### src/rtl/noc_vc_input_buffer.sv
// Per-port virtual-channel input buffer: one circular FIFO per VC, head-of-queue presentation and credit return.
// Optional per-VC packet framing checks are enabled by defining NOC_VC_PROTOCOL_CHECK_EN.
module noc_vc_input_buffer #(
    parameter int  FLIT_WIDTH = 64,
    parameter int  VC_NUM     = 2,
    parameter int  FIFO_DEPTH = 4,
    localparam int VC_W       = (VC_NUM > 1) ? $clog2(VC_NUM) : 1,
    localparam int CNT_W      = $clog2(FIFO_DEPTH + 1)
) (
    input  logic                         clk,
    input  logic                         rst,
    input  logic                         in_valid,
    input  logic [VC_W-1:0]              in_vc,
    input  logic [FLIT_WIDTH-1:0]        in_flit,
    output logic [VC_NUM-1:0]            credit_out,
    output logic [VC_NUM-1:0]            out_valid,
    output logic [VC_NUM*FLIT_WIDTH-1:0] out_flit,
    output logic [VC_NUM-1:0]            out_head,
    output logic [VC_NUM-1:0]            out_tail,
    input  logic [VC_NUM-1:0]            out_pop,
    output logic [VC_NUM*CNT_W-1:0]      vc_count,
    output logic [VC_NUM-1:0]            proto_err
);

    localparam int PTR_W = $clog2(FIFO_DEPTH);
    localparam logic [CNT_W-1:0] FULL_CNT = CNT_W'(FIFO_DEPTH);
    localparam logic [PTR_W-1:0] LAST_PTR = PTR_W'(FIFO_DEPTH - 1);

    // Depth need not be a power of two, so wrap explicitly.
    function automatic logic [PTR_W-1:0] next_ptr(input logic [PTR_W-1:0] p);
        if (p == LAST_PTR) begin
            return {PTR_W{1'b0}};
        end else begin
            return p + PTR_W'(1);
        end
    endfunction

    logic [1:0] in_type_s;
    assign in_type_s = in_flit[FLIT_WIDTH-1 -: 2];

`ifdef NOC_VC_PROTOCOL_CHECK_EN
    typedef enum logic {IDLE = 1'b0, ACTIVE = 1'b1} pkt_state_e;
`endif

    for (genvar v = 0; v < VC_NUM; v++) begin : g_vc
        logic [FLIT_WIDTH-1:0] ram_r [FIFO_DEPTH];
        logic [PTR_W-1:0]      wr_ptr_r;
        logic [PTR_W-1:0]      rd_ptr_r;
        logic [CNT_W-1:0]      count_r;
        logic                  credit_r;
        logic                  sel_s;
        logic                  pop_s;
        logic                  fit_s;
        logic                  wr_s;

        assign sel_s = in_valid && (in_vc == VC_W'(v));
        assign pop_s = out_pop[v] && (count_r != {CNT_W{1'b0}});
        // A full FIFO still has room when its head leaves on the same edge.
        assign fit_s = (count_r != FULL_CNT) || pop_s;

`ifdef NOC_VC_PROTOCOL_CHECK_EN
        pkt_state_e state_r;
        logic       pend_r;
        logic       err_r;
        logic       frame_ok_s;
        logic       drop_s;

        // Head/single open a packet from IDLE; body/tail continue one in ACTIVE (type bit 0 set = opens a packet).
        always_comb begin
            frame_ok_s = 1'b0;
            case (state_r)
                IDLE:    frame_ok_s = in_type_s[0];
                ACTIVE:  frame_ok_s = ~in_type_s[0];
                default: frame_ok_s = 1'b0;
            endcase
        end

        assign wr_s   = sel_s && fit_s && frame_ok_s;
        assign drop_s = sel_s && !frame_ok_s;

        // Packet state, sticky error and credit return; a pending drop credit drains first.
        always_ff @(posedge clk) begin
            if (rst) begin
                state_r  <= IDLE;
                err_r    <= 1'b0;
                pend_r   <= 1'b0;
                credit_r <= 1'b0;
            end else begin
                if (wr_s && (in_type_s == 2'b01)) begin
                    state_r <= ACTIVE;
                end else if (wr_s && (in_type_s == 2'b10)) begin
                    state_r <= IDLE;
                end
                if (sel_s && (!frame_ok_s || !fit_s)) begin
                    err_r <= 1'b1;
                end
                credit_r <= pend_r | pop_s | drop_s;
                pend_r   <= (pend_r & (pop_s | drop_s)) | (pop_s & drop_s);
            end
        end

        assign proto_err[v] = err_r;
`else
        assign wr_s = sel_s && fit_s;

        // One credit per accepted pop.
        always_ff @(posedge clk) begin
            if (rst) begin
                credit_r <= 1'b0;
            end else begin
                credit_r <= pop_s;
            end
        end

        assign proto_err[v] = 1'b0;
`endif

        // Pointers and occupancy; reset discards everything buffered.
        always_ff @(posedge clk) begin
            if (rst) begin
                wr_ptr_r <= {PTR_W{1'b0}};
                rd_ptr_r <= {PTR_W{1'b0}};
                count_r  <= {CNT_W{1'b0}};
            end else begin
                if (wr_s) begin
                    wr_ptr_r <= next_ptr(wr_ptr_r);
                end
                if (pop_s) begin
                    rd_ptr_r <= next_ptr(rd_ptr_r);
                end
                count_r <= count_r + CNT_W'(wr_s) - CNT_W'(pop_s);
            end
        end

        // Flit storage is deliberately left unreset.
        always_ff @(posedge clk) begin
            if (wr_s) begin
                ram_r[wr_ptr_r] <= in_flit;
            end
        end

        assign out_valid[v]                          = (count_r != {CNT_W{1'b0}});
        assign out_flit[v*FLIT_WIDTH +: FLIT_WIDTH]  = ram_r[rd_ptr_r];
        assign out_head[v]                           = ram_r[rd_ptr_r][FLIT_WIDTH-2];
        assign out_tail[v]                           = ram_r[rd_ptr_r][FLIT_WIDTH-1];
        assign vc_count[v*CNT_W +: CNT_W]            = count_r;
        assign credit_out[v]                         = credit_r;
    end

endmodule
### config.mk
export PLATFORM = ihp-sg13g2
export DESIGN_NAME = noc_vc_input_buffer
export DESIGN_NICKNAME = d
export VERILOG_FILES = /design/src/rtl/noc_vc_input_buffer.sv
export SDC_FILE = /design/constraint.sdc
export NUM_CORES = 1
export LEC_CHECK = 0
export ABC_AREA = 1
export BUFFER_PORTS_ARGS = -buffer_cell sg13g2_buf_2
export CAP_MARGIN = 20
export CELL_PAD_IN_SITES_DETAIL_PLACEMENT = 0
export CELL_PAD_IN_SITES_GLOBAL_PLACEMENT = 1
export CORE_ASPECT_RATIO = 1.2
export CORE_MARGIN = 20
export CORE_UTILIZATION = 48
export CTS_CLUSTER_DIAMETER = 100
export DETAILED_ROUTE_END_ITERATION = 10
export PLACE_DENSITY_LB_ADDON = 0.1
export SLEW_MARGIN = 10
export SYNTH_ARGS = -nofsm -noshare
export SYNTH_HDL_FRONTEND = slang
export SYNTH_SLANG_ARGS = --single-unit
### constraint.sdc
create_clock -name clk -period 1.5 [get_ports clk]
set_input_delay 0.15 -clock clk [delete_from_list [all_inputs] [get_ports clk]]
set_output_delay 0.15 -clock clk [all_outputs]
set_load 0.02 [all_outputs]
==> flow_metrics.py, run 1 <==
metrics = {
    "clock_tree": {
        "clkTransAtPathRegs_ps": 20,
        "clkSinkCount": 532,
        "clock_latency_ps": 330,
        "cts-root-buf": "buf_16",
        "h-tree-depth": 4,
        "cts_max_path_buffers": 3,
        "cts_tree": "built",
        "cts_buffers": 84,
    },
    "routing": {
        "routedWlPerCell_um": 25.8,
        "wl_metal4_um": 1910,
        "drt_pass1_iterations": 5,
        "wl_metal3_um": 41500,
        "ant_nets": 0,
        "dr.max_layer_used": "Metal5",
        "post-route-drc-count": 0,
        "drt_iter0_markers": 806,
        "vias_per_cell": 5.56,
        "routed-via-count": 19859,
        "drt-metal2-wl_um": 48600,
        "postRouteWirelength_um": 92000,
    },
    "sta": {
        "drv_fanout": 1,
        "rsz0062_at_grt": "true",
        "slew_headroom": 0.884,
        "fmax_ghz": 0.715,
        "tightest_slew_ps": 292,
        "slew_violations": 0,
        "setup_violations": 0,
        "fin_hold_ws_ps": 144,
        "period_share": 0.933,
        "hold_violations": 0,
        "fin_crit_ps": 1400,
        "fin_skew_ps": 8.29,
    },
    "synthesis": {
        "synthTopCellsByArea": "dfrbpq_1, nand2_1, o21ai_1",
        "yosys.area.top_type": "dfrbpq_1",
        "syn_area_per_cell_sq_um": 17.4,
        "yosys.area.top_type_share": 0.579,
        "yosys_register_bits": 532,
        "postSynthCellCount": 2581,
        "yosys_warnings": 1,
        "ys_seq_area_frac": 0.579,
        "syn-cell-area_sq_um": 45000,
        "ys_types": 28,
    },
    "grt": {
        "antenna_found_initial": 0,
        "grt_max_degree": 17,
        "gr-usage-all-layers": 0.0982,
        "grt_pass1_wl_um": 141000,
        "grt_pass1_vias": 20407,
        "grt-ovfl-total": 0,
    },
    "cells_and_area": {
        "nets": 3630,
        "final_area_sq_um": 56200,
        "final_cell_mix": "nand2_1, tiehi, dfrbpq_1, o21ai_1, a21oi_1",
        "n_antenna_cell": 0,
        "syn2layout_area_growth_pct": 24.9,
        "num-fill-cells": 4915,
        "final_common_cell": "nand2_1",
        "drive_gt1_frac": 0.169,
        "utilization": 0.605,
    },
    "floorplan": {
        "ios": 214,
        "core_area_sq_um": 92900,
        "rows": 88,
        "initial_utilization": 0.485,
        "die_w_um": 320,
        "tap_cells": 0,
        "dieArea_sq_um": 120000,
        "fp.dieH_um": 376,
    },
    "power_and_ir_drop": {
        "p_total_w": 0.0487,
        "p_per_area_nw_per_um2": 865,
        "leakage_nw": 2650,
        "ir_drop_mv": 32.3,
    },
    "critical_path": {
        "slowest_stage": "dfrbpq_2",
        "cpPeakStageDelay_ps": 210,
        "required_ps": 1350,
        "arrival_ps": 1250,
        "critical_path.top_delay_family": "buffers and inverters",
        "worst-path-buf-inv": 6,
        "cp-end-kind": "output port",
        "worstPathCellList": "inv_4 > buf_16 > buf_16 > buf_8 > buf_2 > nand2_1 > a22oi_1 > buf_2",
        "crit_fanout": 8,
        "start_kind": "flip-flop",
        "critical_path_class": "reg2out",
    },
    "placement": {
        "io_buffers": 211,
        "place_hpwl_um": 70600,
        "place_congestion": 0.532,
        "placed_area_sq_um": 50600,
    },
    "run_status": {
        "status": "finished with violations",
        "failed_checks": "max-fanout violations",
    },
    "worst_hold_path": {
        "hold_class": "in2reg",
    },
    "job": {
        "cap_violations": 0,
    },
}
==> synthesized netlist by cell type <==
master and count:
nand2_1 643, dfrbpq_1 532, o21ai_1 451, a21oi_1 320, a22oi_1 128, buf_1 88
inv_1 82, nand2_2 81, nor2_1 76, buf_4 48, buf_8 36, buf_16 25
buf_2 24, nor3_1 11, nand3_1 7, a21oi_2 4, nor2b_1 4, xnor2_1 4
nor2_2 3, and3_1 2, inv_2 2, nand2b_1 2, nand2b_2 2, nor2b_2 2
and2_1 1, nand3b_1 1, tiehi 1, tielo 1
==> power by group <==
part	total, W	internal, W	switching, W
registers	0.0256	0.0242	0.00138
clock network	0.0138	0.00938	0.00442
logic	0.00926	0.00379	0.00547
==> final cells by class <==
cell class              count  area [sq um]  area share
clock buffers              97          4400      0.0782
clock inverters             1          10.9    0.000194
flip-flops and latches    532         26100       0.464
tie cells                 534          3880      0.0689
repair buffers            582          6300       0.112
inverters                  84           479     0.00852
multi-input cells        1742         15100       0.269
==> per-stage QoR <==
step | setup TNS (ps) | cells | setup slack [ps]
final | 0 | 3572 | 100
after detailed placement | 0 | 3461 | 72.3
after floorplan | 0 | 3113 | 321
after global placement | 0 | 3460 | 99.9
after CTS | -2.20 | 3563 | -2.20
after global routing | -269 | 3572 | -20.8
==> tightest hold or removal path: cells and delay by family <==
family / cells / cell delay [ps]
compound gates: 1 / 90
buf+inv: 2 / 170
==> cells by family after synthesis <==
kind of cell    after synthesis  share of synthesized area
xor+xnor                      4                    0.00129
other cells                   2                   0.000322
compound gates              903                      0.187
simple gates                835                      0.143
flops                       532                      0.579
buf+inv                     305                     0.0888
==> path summary, 6_finish.rpt <==
| path | startpoint | to | slack, ps | depth (start not counted) |
|---|---|---|---|---|
| setup / recovery | flip-flop | out_flit[125] | 100 | 8 |
| hold reg to reg | g_vc[1].ram_r[0][24]$_DFFE_PP_ | g_vc[1].ram_r[0][24]$_DFFE_PP_ | 290 | 2 |
| setup reg to reg | g_vc[1].count_r[2]$_SDFF_PP0_ | g_vc[1].ram_r[3][59]$_DFFE_PP_ | 140 | 10 |
| hold / removal | in_flit[54] | g_vc[0].ram_r[3][54]$_DFFE_PP_ | 140 | 3 |
==> timing repair <==
| action | CTS | global route |
|---|---|---|
| pin swaps | 10 | 33 |
| setup buffers | 1 | 9 |
| hold buffers | 3 | 0 |
| endpoints found under the hold margin | 4 | 0 |
| endpoints found under the setup margin | 124 | 135 |
| gates resized for setup | 86 | 104 |
==> per-layer routing <==
| layer | GRT usage | vias up |
|---|---|---|
| Metal5 | 0 | - |
| Metal4 | 0.000493 | 4 |
| Metal3 | 0.162 | 286 |
| Metal2 | 0.237 | 9023 |
| Metal1 | - | 10546 |
==> sequential cells by signal, summed over array words and instances (netlist names), named ones only <==
name           cells
g_vc.ram_r       512
g_vc.count_r       6
g_vc.rd_ptr_r      4
g_vc.wr_ptr_r      4
g_vc.credit_r      2
Power figures use the tool's default switching activity.
==> run 2, diff against run 1 <==
BUFFER_PORTS_ARGS = unset   (was -buffer_cell sg13g2_buf_2)
CELL_PAD_IN_SITES_DETAIL_PLACEMENT = 2   (was 0)
CELL_PAD_IN_SITES_GLOBAL_PLACEMENT = 2   (was 1)
CORE_UTILIZATION = 43   (was 48)
DONT_BUFFER_PORTS = 1   (was unset)
==> flow_metrics.py, run 2 (same netlist as run 1, synthesis figures left out) <==
metrics = {
    "run_status": {
        "status": "finished with violations",
        "failed_checks": "max-fanout violations",
    },
    "cells_and_area": {
        "utilization": 0.550,
        "n_antenna_cell": 0,
        "final_common_cell": "nand2_1",
        "largest_reg_flops": 512,
        "drive_gt1_frac": 0.168,
        "nets": 3564,
        "syn2layout_area_growth_pct": 26.8,
        "final_cell_mix": "nand2_1, tiehi, dfrbpq_1, o21ai_1, a21oi_1",
        "largest_register": "g_vc.ram_r",
        "top_regs": "g_vc.ram_r (512), g_vc.count_r (6)",
    },
    "clock_tree": {
        "cts_max_path_buffers": 3,
        "clkTransAtPathRegs_ps": 30,
        "h-tree-depth": 4,
        "cts-root-buf": "buf_16",
        "clock_latency_ps": 340,
        "clkSinkCount": 532,
        "cts_tree": "built",
        "cts_buffers": 84,
    },
    "sta": {
        "fin_skew_ps": 8.64,
        "tightest_slew_ps": 331,
        "hold_violations": 0,
        "drv_fanout": 1,
        "period_share": 0.972,
        "rsz0062_at_grt": "true",
        "timing.final.ws_setup_ps": 41.6,
        "slew_violations": 0,
        "setup_tns_ps": 0,
        "fmax_ghz": 0.686,
        "slew_headroom": 0.868,
        "setup_violations": 0,
        "fin_crit_ps": 1460,
    },
    "grt": {
        "antenna_found_initial": 0,
        "grt-ovfl-total": 0,
        "grt_pass1_wl_um": 167000,
        "gr-usage-all-layers": 0.108,
        "grt_pass1_vias": 22114,
        "grt_max_degree": 17,
    },
    "routing": {
        "drt_pass1_iterations": 4,
        "routed-via-count": 20402,
        "drt_iter0_markers": 962,
        "routedWlPerCell_um": 31.9,
        "ant_nets": 0,
        "vias_per_cell": 5.82,
        "post-route-drc-count": 0,
        "postRouteWirelength_um": 112000,
    },
    "placement": {
        "place_congestion": 0.513,
        "place_hpwl_um": 83200,
        "io_buffers": 0,
        "pre_cts_ws_ps": 89.6,
    },
    "power_and_ir_drop": {
        "switching_share": 0.240,
        "p_switching_w": 0.0121,
        "p_seq_frac": 0.509,
        "ir_drop_mv": 26.0,
        "pwr-share-comb": 0.215,
        "leakage_nw": 3250,
        "p_per_area_nw_per_um2": 885,
        "p_int_w": 0.0384,
        "pwr-share-clk": 0.276,
    },
    "floorplan": {
        "dieArea_sq_um": 132000,
        "tap_cells": 0,
        "core_area_sq_um": 104000,
        "ios": 214,
        "initial_utilization": 0.434,
        "fp.dieH_um": 394,
        "rows": 93,
        "die_w_um": 335,
    },
    "job": {
        "cap_violations": 0,
    },
    "critical_path": {
        "critical_path_class": "reg2out",
        "cp_common_cell": "buf_16",
        "arrival_ps": 1310,
        "r2r_cells": 11,
        "cp-end-kind": "output port",
        "slowest_stage": "dfrbpq_2",
        "worstPathCellList": "buf_16 > buf_16 > buf_2 > a21oi_2 > a22oi_1 > buf_4",
        "reg2reg_from": "g_vc[0].count_r[2]$_SDFF_PP0_",
        "start_kind": "flip-flop",
        "r2r_end": "g_vc[0].ram_r[1][39]$_DFFE_PP_",
        "cpPeakStageDelay_ps": 220,
        "crit_fanout": 8,
        "cp.depth": 6,
        "regToRegSetupSlack_ps": 120,
        "critical_path.top_delay_family": "buffers and inverters",
        "required_ps": 1350,
        "worst-path-buf-inv": 4,
        "crit_path_end": "out_flit[103]",
    },
    "worst_hold_path": {
        "hold_class": "in2reg",
    },
}
==> run 2: cell types whose count changed in the layout (fill, tap and decap cells not counted), sizes merged <==
cell,previous run,this run
buf,676,610
==> run 2: power groups by stage <==
stage / logic, W / registers [W] / clock network, W
after floorplan: 0.00555 / 0.0253 / 0
after global placement: 0.00914 / 0.0256 / 0
after detailed placement: 0.00956 / 0.0258 / 0
after CTS: 0.0102 / 0.0257 / 0.0141
after global routing: 0.0120 / 0.0260 / 0.0146
final: 0.0109 / 0.0257 / 0.0140
==> run 2: worst min-delay path, delay by kind of cell <==
kind,cells,cell delay [ps]
and+or+nand+nor,2,70
AOI/OAI and AO/OA,2,140
==> run 2: repair_timing <==
item                                    4_1_cts  5_1_grt
hold buffers                                  3        0
endpoints found under the hold margin        19        0
pin swaps                                    31       55
resized for setup                           150      170
endpoints found under the setup margin      126      138
setup buffers                                 4        9
==> run 2: metal layers <==
| layer | vias to the layer above | wire, um | global-route usage |
|---|---|---|---|
| Metal1 | 10460 | - | - |
| Metal2 | 9742 | 65100 | 0.285 |
| Metal3 | 200 | 45300 | 0.159 |
| Metal4 | 0 | 1550 | 0.000837 |
| Metal5 | - | 0 | 0 |
==> run 2: worst min-delay path by stage <==
stage	start	endpoint	depth (start not counted)
after floorplan	out_pop[0]	g_vc[0].credit_r$_SDFF_PP0_	2
after global placement	rst	g_vc[1].credit_r$_SDFF_PP0_	1
after detailed placement	rst	g_vc[1].credit_r$_SDFF_PP0_	1
after CTS	in_valid	g_vc[1].wr_ptr_r[0]$_SDFFE_PP0P_	4
after global routing	in_flit[35]	g_vc[0].ram_r[2][35]$_DFFE_PP_	2
final	in_valid	g_vc[1].wr_ptr_r[0]$_SDFFE_PP0P_	4
==> run 2: per-stage QoR <==
| stage | std cells | total power (W) | instance area (sq um) | hold slack (ps) |
|---|---|---|---|---|
| finish | 3506 | 0.0505 | 57100 | 53.1 |
| global route | 3506 | 0.0525 | 57100 | 25.2 |
| CTS | 3499 | 0.0499 | 55800 | 0.797 |
| detailed placement | 3395 | 0.0353 | 50600 | 218 |
| global placement | 3394 | 0.0348 | 50500 | 218 |
| floorplan | 3113 | 0.0308 | 48900 | 242 |
==> run 2: final cells by class <==
class                      instances  area, sq um
timing repair buffer             516         7010
clock inverter                     1         10.9
multi-input combinational       1742        15200
inverter                          84          475
tie                              534         3880
fill                            6284        46700
clock buffer                      97         4400
sequential                       532        26100
==> run 3, diff against run 2 <==
CORE_UTILIZATION = 46   (was 43)
clock period = 1.8 ns   (was 1.5 ns; I/O delays follow)
==> flow_metrics.py, run 3 (same netlist as run 1, synthesis figures left out) <==
metrics = {
    "run_status": {
        "status": "finished with violations",
        "failed_checks": "max-fanout violations",
    },
    "power_and_ir_drop": {
        "p_switching_w": 0.00989,
        "p_int_w": 0.0309,
        "p_per_area_nw_per_um2": 749,
        "pwr-share-clk": 0.284,
        "leakage_nw": 2860,
        "switching_share": 0.242,
        "ir_drop_mv": 27.7,
        "pwr-share-comb": 0.190,
        "p_seq_frac": 0.525,
    },
    "job": {
        "cap_violations": 0,
    },
    "critical_path": {
        "cp_common_cell": "buf_2",
        "reg2reg_from": "g_vc[0].count_r[1]$_SDFF_PP0_",
        "cp-end-kind": "output port",
        "slowest_stage": "dfrbpq_1",
        "critical_path.top_delay_family": "buffers and inverters",
        "start_kind": "flip-flop",
        "crit_fanout": 8,
        "worst-path-buf-inv": 5,
        "required_ps": 1620,
        "worstPathCellList": "buf_2 > buf_2 > buf_2 > buf_2 > a21oi_1 > a22oi_1 > buf_2",
        "critical_path_class": "reg2out",
        "arrival_ps": 1500,
        "cpPeakStageDelay_ps": 190,
    },
    "worst_hold_path": {
        "hp-start": "rst",
        "hold_class": "in2reg",
    },
    "routing": {
        "ant_nets": 0,
        "postRouteWirelength_um": 111000,
        "drt_iter0_markers": 913,
        "routed-via-count": 20446,
        "vias_per_cell": 5.89,
        "post-route-drc-count": 0,
        "drt_pass1_iterations": 4,
        "routedWlPerCell_um": 32.1,
    },
    "grt": {
        "antenna_found_initial": 1,
        "grt_pass1_vias": 22125,
        "grt-ovfl-total": 0,
        "grt_pass1_wl_um": 169000,
        "gr-usage-all-layers": 0.115,
        "grt_max_degree": 17,
    },
    "floorplan": {
        "dieArea_sq_um": 125000,
        "die_w_um": 326,
        "fp.dieH_um": 383,
        "initial_utilization": 0.469,
        "tap_cells": 0,
        "ios": 214,
        "core_area_sq_um": 95900,
        "rows": 89,
    },
    "sta": {
        "slew_violations": 0,
        "hold_violations": 0,
        "drv_fanout": 1,
        "slew_headroom": 0.862,
        "fin_hold_ws_ps": 60.8,
        "setup_violations": 0,
        "fin_crit_ps": 1680,
        "rsz0062_at_grt": "true",
        "fin_skew_ps": 7.75,
        "fmax_ghz": 0.594,
        "tightest_slew_ps": 345,
        "period_share": 0.936,
    },
    "cells_and_area": {
        "final-seq-area_sq_um": 26100,
        "final_common_cell": "nand2_1",
        "num-fill-cells": 5783,
        "final_cell_mix": "nand2_1, tiehi, dfrbpq_1, o21ai_1, a21oi_1",
        "n_antenna_cell": 0,
        "largest_register": "g_vc.ram_r",
        "drive_gt1_frac": 0.128,
        "nets": 3527,
        "syn2layout_area_growth_pct": 21.2,
        "largest_reg_flops": 512,
        "multi_input_area_sq_um": 15000,
        "final_area_sq_um": 54600,
        "top_regs": "g_vc.ram_r (512), g_vc.count_r (6)",
    },
    "placement": {
        "place_congestion": 0.529,
        "placed_area_sq_um": 49900,
        "io_buffers": 0,
        "place_hpwl_um": 83100,
    },
    "clock_tree": {
        "clock_latency_ps": 330,
        "clkTransAtPathRegs_ps": 20,
        "cts_tree": "built",
        "h-tree-depth": 4,
        "clkSinkCount": 532,
        "cts_buffers": 84,
        "cts-root-buf": "buf_16",
        "cts_max_path_buffers": 3,
    },
}
## run 3: changes by cell type in the layout (fill, tap and decap cells not counted), sizes merged
cell | before | now
buf | 610 | 573
## run 3: layout make-up
type,instances,share of cell area
Tie cell,534,0.0710
Sequential cell,532,0.478
Inverter,84,0.00861
Clock inverter,1,0.000200
Multi-Input combinational cell,1742,0.274
Timing Repair Buffer,479,0.0875
Clock buffer,97,0.0807
## run 3: power groups by stage
stage	clock [W]	sequential (W)	combinational, W
2_1_floorplan	0	0.0211	0.00463
3_3_place_gp	0	0.0214	0.00726
3_5_place_dp	0	0.0215	0.00761
4_1_cts	0.0117	0.0215	0.00781
5_1_grt	0.0121	0.0217	0.00866
6_report	0.0116	0.0214	0.00778
## run 3: through the flow
step                       util  total power (W)  std cells  setup slack, ps  setup TNS [ps]
after global routing      0.569           0.0424       3469            -13.9           -26.3
after global placement    0.520           0.0287       3364              240               0
final                     0.569           0.0408       3469              116               0
after floorplan               -           0.0257       3113              621               0
after CTS                 0.567           0.0409       3465             2.47               0
after detailed placement  0.520           0.0291       3364              170               0
## run 3: worst paths after layout
kind | end | slack (ps) | cells past startpoint
max reg2reg | g_vc[0].ram_r[1][60]$_DFFE_PP_ | 190 | 9
min | g_vc[1].count_r[2]$_SDFF_PP0_ | 60 | 3
min reg2reg | g_vc[1].ram_r[0][42]$_DFFE_PP_ | 290 | 2
max | out_flit[108] | 120 | 7
## run 3: worst min-delay path, cell delays in order
cell and delay, ps:
inv_1 90, nand2_2 60, nor2b_2 30
## run 3: layer usage
metal,share of wire,vias to the layer above,wire [um],global-route usage
Metal5,0,-,0,0
Metal4,0.013,0,1430,0.000541
Metal3,0.41,200,45400,0.167
Metal2,0.58,9894,64600,0.307
Metal1,-,10352,-,-
## run 3: timing repair
action / in CTS / in global routing
cloned: 0 / 0
resized for setup: 22 / 31
setup buffers: 0 / 2
endpoints found under the setup margin: 78 / 73
hold endpoints to repair: 15 / 0
hold buffers: 3 / 0
pin swaps: 0 / 3
